**src/rtl/regfile_dump.sv**
```systemverilog
// regfile_dump: parametrised register file with bypass and a handshaked sequential dump engine
module regfile_dump #(
  parameter int WIDTH = 32,
  parameter int ADDR_W = 5,
  parameter int ZERO_REG = 1,
  parameter int BYPASS = 1
) (
  input  logic              clk,
  input  logic              reset,
  input  logic              write_enable,
  input  logic [ADDR_W-1:0] A1,
  input  logic [ADDR_W-1:0] A2,
  input  logic [ADDR_W-1:0] A3,
  input  logic [WIDTH-1:0]  WD3,
  output logic [WIDTH-1:0]  RD1,
  output logic [WIDTH-1:0]  RD2,
  input  logic              dump_start,
  output logic              dump_busy,
  output logic              dump_valid,
  input  logic              dump_ready,
  output logic [ADDR_W-1:0] dump_index,
  output logic [WIDTH-1:0]  dump_data,
  output logic              dump_done
);
  localparam int DEPTH = 1 << ADDR_W;
  typedef enum logic [1:0] {IDLE, LOAD, SEND, DONE} state_t;
  state_t state;
  logic [WIDTH-1:0] mem [DEPTH];
  logic wr_ok;
  always_comb begin
    wr_ok = write_enable && !(ZERO_REG != 0 && A3 == '0);
    RD1 = BYPASS != 0 && wr_ok && A3 == A1 ? WD3 : ZERO_REG != 0 && A1 == '0 ? '0 : mem[A1];
    RD2 = BYPASS != 0 && wr_ok && A3 == A2 ? WD3 : ZERO_REG != 0 && A2 == '0 ? '0 : mem[A2];
  end
  always_ff @(posedge clk)
    if (reset) for (int i = 0; i < DEPTH; i++) mem[i] <= '0;
    else if (wr_ok) mem[A3] <= WD3;
  // LOAD samples the stored array, so a same-edge write to that index is not captured
  always_ff @(posedge clk)
    if (reset) begin
      state <= IDLE;
      dump_busy <= 1'b0;
      dump_valid <= 1'b0;
      dump_done <= 1'b0;
      dump_index <= '0;
      dump_data <= '0;
    end else
      case (state)
        IDLE: if (dump_start) begin
          state <= LOAD;
          dump_busy <= 1'b1;
          dump_index <= '0;
        end
        LOAD: begin
          dump_data <= ZERO_REG != 0 && dump_index == '0 ? '0 : mem[dump_index];
          dump_valid <= 1'b1;
          state <= SEND;
        end
        SEND: if (dump_ready) begin
          dump_valid <= 1'b0;
          if (&dump_index) begin
            state <= DONE;
            dump_done <= 1'b1;
          end else begin
            dump_index <= dump_index + 1'b1;
            state <= LOAD;
          end
        end
        default: begin
          dump_done <= 1'b0;
          dump_busy <= 1'b0;
          state <= IDLE;
        end
      endcase
endmodule

```
**config.mk**
```make
export PLATFORM = ihp-sg13g2
export DESIGN_NAME = regfile_dump
export DESIGN_NICKNAME = d
export VERILOG_FILES = /design/src/rtl/regfile_dump.sv
export SDC_FILE = /design/constraint.sdc
export NUM_CORES = 2
export LEC_CHECK = 0
export ABC_AREA = 1
export BUFFER_PORTS_ARGS = -buffer_cell sg13g2_buf_2
export CORE_UTILIZATION = 60
export CTS_CLUSTER_DIAMETER = 80
export DETAILED_ROUTE_END_ITERATION = 16
export PLACE_DENSITY = 0.81
export SETUP_SLACK_MARGIN = 0.05
export SLEW_MARGIN = 20
export SYNTH_ARGS = -nofsm -noshare
export SYNTH_HDL_FRONTEND = slang
export SYNTH_SLANG_ARGS = --single-unit
```
**constraint.sdc**
```tcl
create_clock -name clk -period 1.5 [get_ports clk]
set_clock_uncertainty 0.05 [all_clocks]
set_input_delay 0.15 -clock clk [delete_from_list [all_inputs] [get_ports clk]]
set_output_delay 0.15 -clock clk [all_outputs]
set_load 0.005 [all_outputs]
```
Yosys cells after proc, flatten, opt, wreduce, memory -nomap -nowiden --
Memory sizes are Yosys's and may differ from the RTL's. A register that Yosys moved wholly into a read port is not among the register bits. Cells that the tools add are included.
Cells by class: add/sub/neg operators 1, multipliers 0, divide/modulo/power cells 0, magnitude comparators 0, equality and inequality tests 8, shifts and indexed selects 0, muxes and demuxes 30, bitwise logic cells 2, reduce and logical (&&, ||, !) cells 20
Operators by type and width (number):
- $mux 32 | 6
- $reduce_or 32->1 | 1
- $mux 5 | 6
- $logic_not 5->1 | 4
- $eq 5x5->1 | 2
- $mux 1 | 10
- $pmux 5 s2 | 1
- $ne 2x2->1 const B | 4
- $mux 2 | 3
- $pmux 1 s2 | 3
- $pmux 2 s3 | 1
- $reduce_and 2->1 | 3
- $add 5x1->5 const B | 1
- $reduce_and 5->1 | 1
- $reduce_and 4->1 | 1
- $reduce_bool 2->1 | 2
- $reduce_or 2->1 | 2
- $logic_and 1x1->1 | 3
- $reduce_and 3->1 | 1
- $eq 2x1->1 const B | 1
- $eq 2x2->1 const B | 1
- $logic_not 2->1 | 1
- $not 1->1 | 2
- $logic_not 1->1 | 1
Storage, ports and cells: register bits 42, latch bits 0, memory bits (writable) 1024, memory bits (read-only) 0, input bits 52, output and inout bits 104, word-level logic and storage cells 68, memories kept 1
Memories:
- mem | depth 32, width 32, read ports 3, clocked after memory_dff 1, wr ports 32, line 28 | logic [WIDTH-1:0] mem [DEPTH];

Depth between registers and ports, before layout --
depth after elaboration 8, gate-level depth with buffers 14, gate-level depth less buffers 11

Worst setup path before layout --
OpenSTA, ideal clock, no wires.
path kind input -> register, from input port reset, to memory mem[9][3], library setup time 123 ps, arrival time 1159 ps, data required time 1327 ps, setup slack 169 ps, stages on the path 12, buffers on the path 7, cells stage by stage buf_2 inv_1 buf_4 and2_1 buf_8 nand3b_1 buf_8 buf_16 o21ai_1 buf_8 buf_16 o21ai_1
RTL lines:
- start, declared | line 9 | input logic reset,
- end, declared | line 28

==> impl_metrics.prom <==
# TYPE chip_impl_metric gauge
chip_impl_info{name="run_status",value="complete, but fails checks"} 1
chip_impl_info{name="violations",value="max-fanout violations, negative setup slack"} 1
chip_impl_metric{name="critPathMaxStageDelay",unit="ns"} 0.31
chip_impl_metric{name="timing.final.setup_violations",unit=""} 736
chip_impl_metric{name="tightest_slew",unit="ns"} 0.484
chip_impl_metric{name="postSynthCellCount",unit=""} 10400
chip_impl_info{name="timing_worst_setup_path_type",value="reg2out"} 1
chip_impl_metric{name="portBuffers",unit=""} 155
chip_impl_metric{name="core-area",unit="sq um"} 224000
chip_impl_metric{name="tritoncts_num_sinks",unit=""} 1039
chip_impl_metric{name="report.final.slew_viol_count",unit=""} 0
chip_impl_metric{name="clock_path_buffers",unit=""} 4
chip_impl_metric{name="grt_pass1_vias",unit=""} 90400
chip_impl_metric{name="critPathArrivalTime",unit="ns"} 2.19
chip_impl_metric{name="drive_gt1_frac",unit=""} 0.236
chip_impl_metric{name="die-area",unit="sq um"} 260000
chip_impl_metric{name="track_usage",unit=""} 0.279
chip_impl_metric{name="critical_path_buf_inv_count",unit=""} 4
chip_impl_metric{name="synth.distinct_cells",unit=""} 33
chip_impl_info{name="worstSetupStartpointType",value="flop"} 1
chip_impl_info{name="timing.critical_path.mode_cell",value="nand2_1"} 1
chip_impl_metric{name="slew-limit-headroom",unit=""} 0.807
chip_impl_metric{name="grt_antenna_before_repair",unit=""} 4
chip_impl_metric{name="powerDensity",unit="nW/um^2"} 430
chip_impl_metric{name="drt_wl_total",unit="mm"} 670
chip_impl_metric{name="max_cap_violations",unit=""} 0
chip_impl_info{name="cpMaxStageDelayCell",value="nand3_1"} 1
chip_impl_metric{name="leakage",unit="nW"} 4820
chip_impl_info{name="clock_tree.root_cell",value="buf_16"} 1
chip_impl_info{name="layout_commonest_cell",value="nand2_1"} 1
chip_impl_metric{name="ant_nets",unit=""} 0
chip_impl_metric{name="gpl.final_weighted_congestion",unit=""} 0.721
chip_impl_info{name="rsz0062_at_grt",value="yes"} 1
chip_impl_metric{name="syn2layout_area_growth",unit="%"} 34.5
chip_impl_metric{name="detail_route.drc_violations",unit=""} 0
chip_impl_info{name="cp-end-kind",value="output pin"} 1
chip_impl_metric{name="rows",unit=""} 125
chip_impl_metric{name="max_fanout_violation_count",unit=""} 1
chip_impl_metric{name="synthesis.area",unit="sq um"} 135000
chip_impl_info{name="cts_tree",value="built"} 1
chip_impl_metric{name="synth.ff_latch_count",unit=""} 1039
chip_impl_metric{name="finalWorstSetupSlack",unit="ns"} -0.890
chip_impl_metric{name="fillers",unit=""} 6642
chip_impl_metric{name="finalPower",unit="mW"} 78.3
chip_impl_metric{name="layout.cells.non_filler",unit=""} 13300
chip_impl_metric{name="post_drt_via_cell_ratio",unit=""} 8.46
chip_impl_metric{name="placedCellCount",unit=""} 12700
chip_impl_metric{name="grt_remaining_overflow",unit=""} 0
chip_impl_metric{name="multi_input_comb_area",unit="sq um"} 64300
chip_impl_metric{name="grt_start_max_net_pins",unit=""} 17
chip_impl_metric{name="clk_pin_slew_worst_paths",unit="ns"} 0.03
chip_impl_metric{name="pin_count",unit=""} 156
chip_impl_metric{name="starting_density_of_the_core",unit=""} 0.603
chip_impl_info{name="timing.hold.worst.class",value="in2reg"} 1
chip_impl_info{name="most-common-layout-cells",value="nand2_1 (2,218), o21ai_1 (1,952), nand3_1 (1,167)"} 1
chip_impl_metric{name="synth_sequential_area_ratio",unit=""} 0.377
chip_impl_metric{name="yosys_warnings",unit=""} 1
chip_impl_metric{name="die_y",unit="um"} 510
chip_impl_info{name="critical-path-top-delay-family",value="simple AND/OR/NAND/NOR gates"} 1
chip_impl_metric{name="vias",unit=""} 112000
chip_impl_metric{name="detailedRoute.firstPassIterationCount",unit=""} 13
chip_impl_metric{name="irDropWorstVdd",unit="V"} 0.0389
chip_impl_metric{name="worstSkewPairLatency",unit="ns"} 0.45
chip_impl_metric{name="max_clock_freq",unit="MHz"} 418
chip_impl_metric{name="post_synth.cell_area_avg",unit="sq um"} 13.0
chip_impl_metric{name="route.detailed.wl_per_inst",unit="um"} 50.4
chip_impl_metric{name="grt_first_pass_wirelength",unit="mm"} 804
chip_impl_metric{name="tritoncts.num_buffers",unit=""} 182
chip_impl_metric{name="dieWidth",unit="um"} 510
chip_impl_metric{name="timing.critical_path.required",unit="ns"} 1.30
chip_impl_metric{name="drt_iter0_drc",unit=""} 23900
chip_impl_metric{name="n_tap_cell",unit=""} 0
chip_impl_metric{name="num_antenna_cells",unit=""} 0
chip_impl_metric{name="hold_viol",unit=""} 0
chip_impl_info{name="timing.critical_path.cells",value="inv_1, a21oi_1, o21ai_1, o21ai_1, nand2_1, nand2_1, nand2_1, nand3_1, buf_4, nand3_1, buf_4, nand2_2, buf_2"} 1
chip_impl_metric{name="final_min_period_over_clock_period",unit=""} 1.59
chip_impl_metric{name="total_nets_final",unit=""} 13300
chip_impl_metric{name="seqCellArea",unit="sq um"} 51200
chip_impl_metric{name="hpwlAfterDp",unit="mm"} 404
chip_impl_metric{name="worstPathMaxFanout",unit=""} 3
chip_impl_metric{name="h_tree_depth",unit=""} 5
chip_impl_metric{name="min_period",unit="ns"} 2.39
-- per-stage QoR --
step           worst slack, ns  setup TNS [ns]  hold slack, ns  instance area (sq um)  utilization
5_1_grt                 -0.973          -45.66          0.0181                 182000        0.812
6_report                -0.890          -76.25           0.122                 182000        0.812
3_3_place_gp            -0.808         -310.76           0.244                 158000        0.707
2_1_floorplan            0.169               0           0.214                 143000            -
4_1_cts                 -0.614          -27.16          0.0124                 176000        0.787
3_5_place_dp            -0.820         -377.83           0.247                 159000        0.707
-- where the power goes --
group / internal (mW) / switching, mW / total, mW
registers: 37.8 / 0.121 / 38.0
clock network: 18.4 / 10.5 / 28.9
logic: 4.16 / 7.27 / 11.4
total: 60.4 / 17.9 / 78.3
-- area by class of cell --
cell class,instances,area share
clock buffers,190,0.0472
inverters,1051,0.0369
flip-flops and latches,1039,0.282
tie cells,1039,0.0415
clock inverters,9,0.000319
repair buffers,2746,0.239
multi-input cells,7220,0.354
-- tightest hold or removal path: stages --
cell,delay [ns]
buf_2,0.12
buf_1,0.19
nand2_1,0.08
o21ai_1,0.04
-- cells by family after synthesis --
family / Yosys count / share of synthesized area
and+or+nand+nor: 3935 / 0.230
other: 1 / 0.0000537
DFF: 1039 / 0.377
buffers and inverters: 2178 / 0.170
xor gates and xnor gates: 10 / 0.00107
AOI/OAI and AO/OA: 3275 / 0.222
-- path summary, 6_finish.rpt --
kind                                                    to                  startpoint  depth (start not counted)  slack, ns
worst max-delay path                                RD2[4]    mem[19][4]$_SDFFCE_PN0P_                         13      -0.89
worst min-delay path             mem[15][30]$_SDFFCE_PN0P_                     WD3[30]                          4       0.12
worst max register to register  dump_data[23]$_SDFFE_PP0P_                        flop                         16      -0.48
worst min register to register  dump_data[14]$_SDFFE_PP0P_  dump_data[14]$_SDFFE_PP0P_                          2       0.25
-- Yosys cell counts, drive strengths merged --
cell / count / area (sq um)
xor2: 3 / 43.5
tiehi: 1 / 7.26
nand2: 2466 / 17900
nand4: 19 / 207
nor2b: 7 / 63.5
a21oi: 1213 / 11000
a22oi: 75 / 814
or2: 11 / 99.8
nor3: 64 / 588
a21o: 16 / 203
o21ai: 1952 / 17700
buf: 1127 / 17200
nand2b: 36 / 327
inv: 1051 / 5750
dfrbpq: 1039 / 50900
and3: 3 / 38.1
and2: 3 / 27.2
xnor2: 7 / 102
nand3b: 15 / 191
nor2: 137 / 1050
a221oi: 19 / 276
nor4: 7 / 76.2
nand3: 1167 / 10600
-- per-layer routing --
layer / track usage / wire length [um]
Metal2: 0.557 / 203000
Metal3: 0.401 / 225000
Metal4: 0.160 / 195000
Metal5: 0.0238 / 46700
-- sequential cells by signal, indices dropped and copies added (netlist names), named ones only --
signal and count:
dump_valid 1, dump_index 5, state 2, dump_busy 1
dump_data 32, mem 992, dump_done 1
-- timing repair --
action | CTS | global route
hold endpoints to repair | 114 | 1
pin swaps | 439 | 511
endpoints found under the setup margin | 174 | 503
hold buffers | 30 | 1
gates resized for setup | 1221 | 831
setup buffers | 200 | 161
No activity file was read; power rests on OpenSTA's default activity.
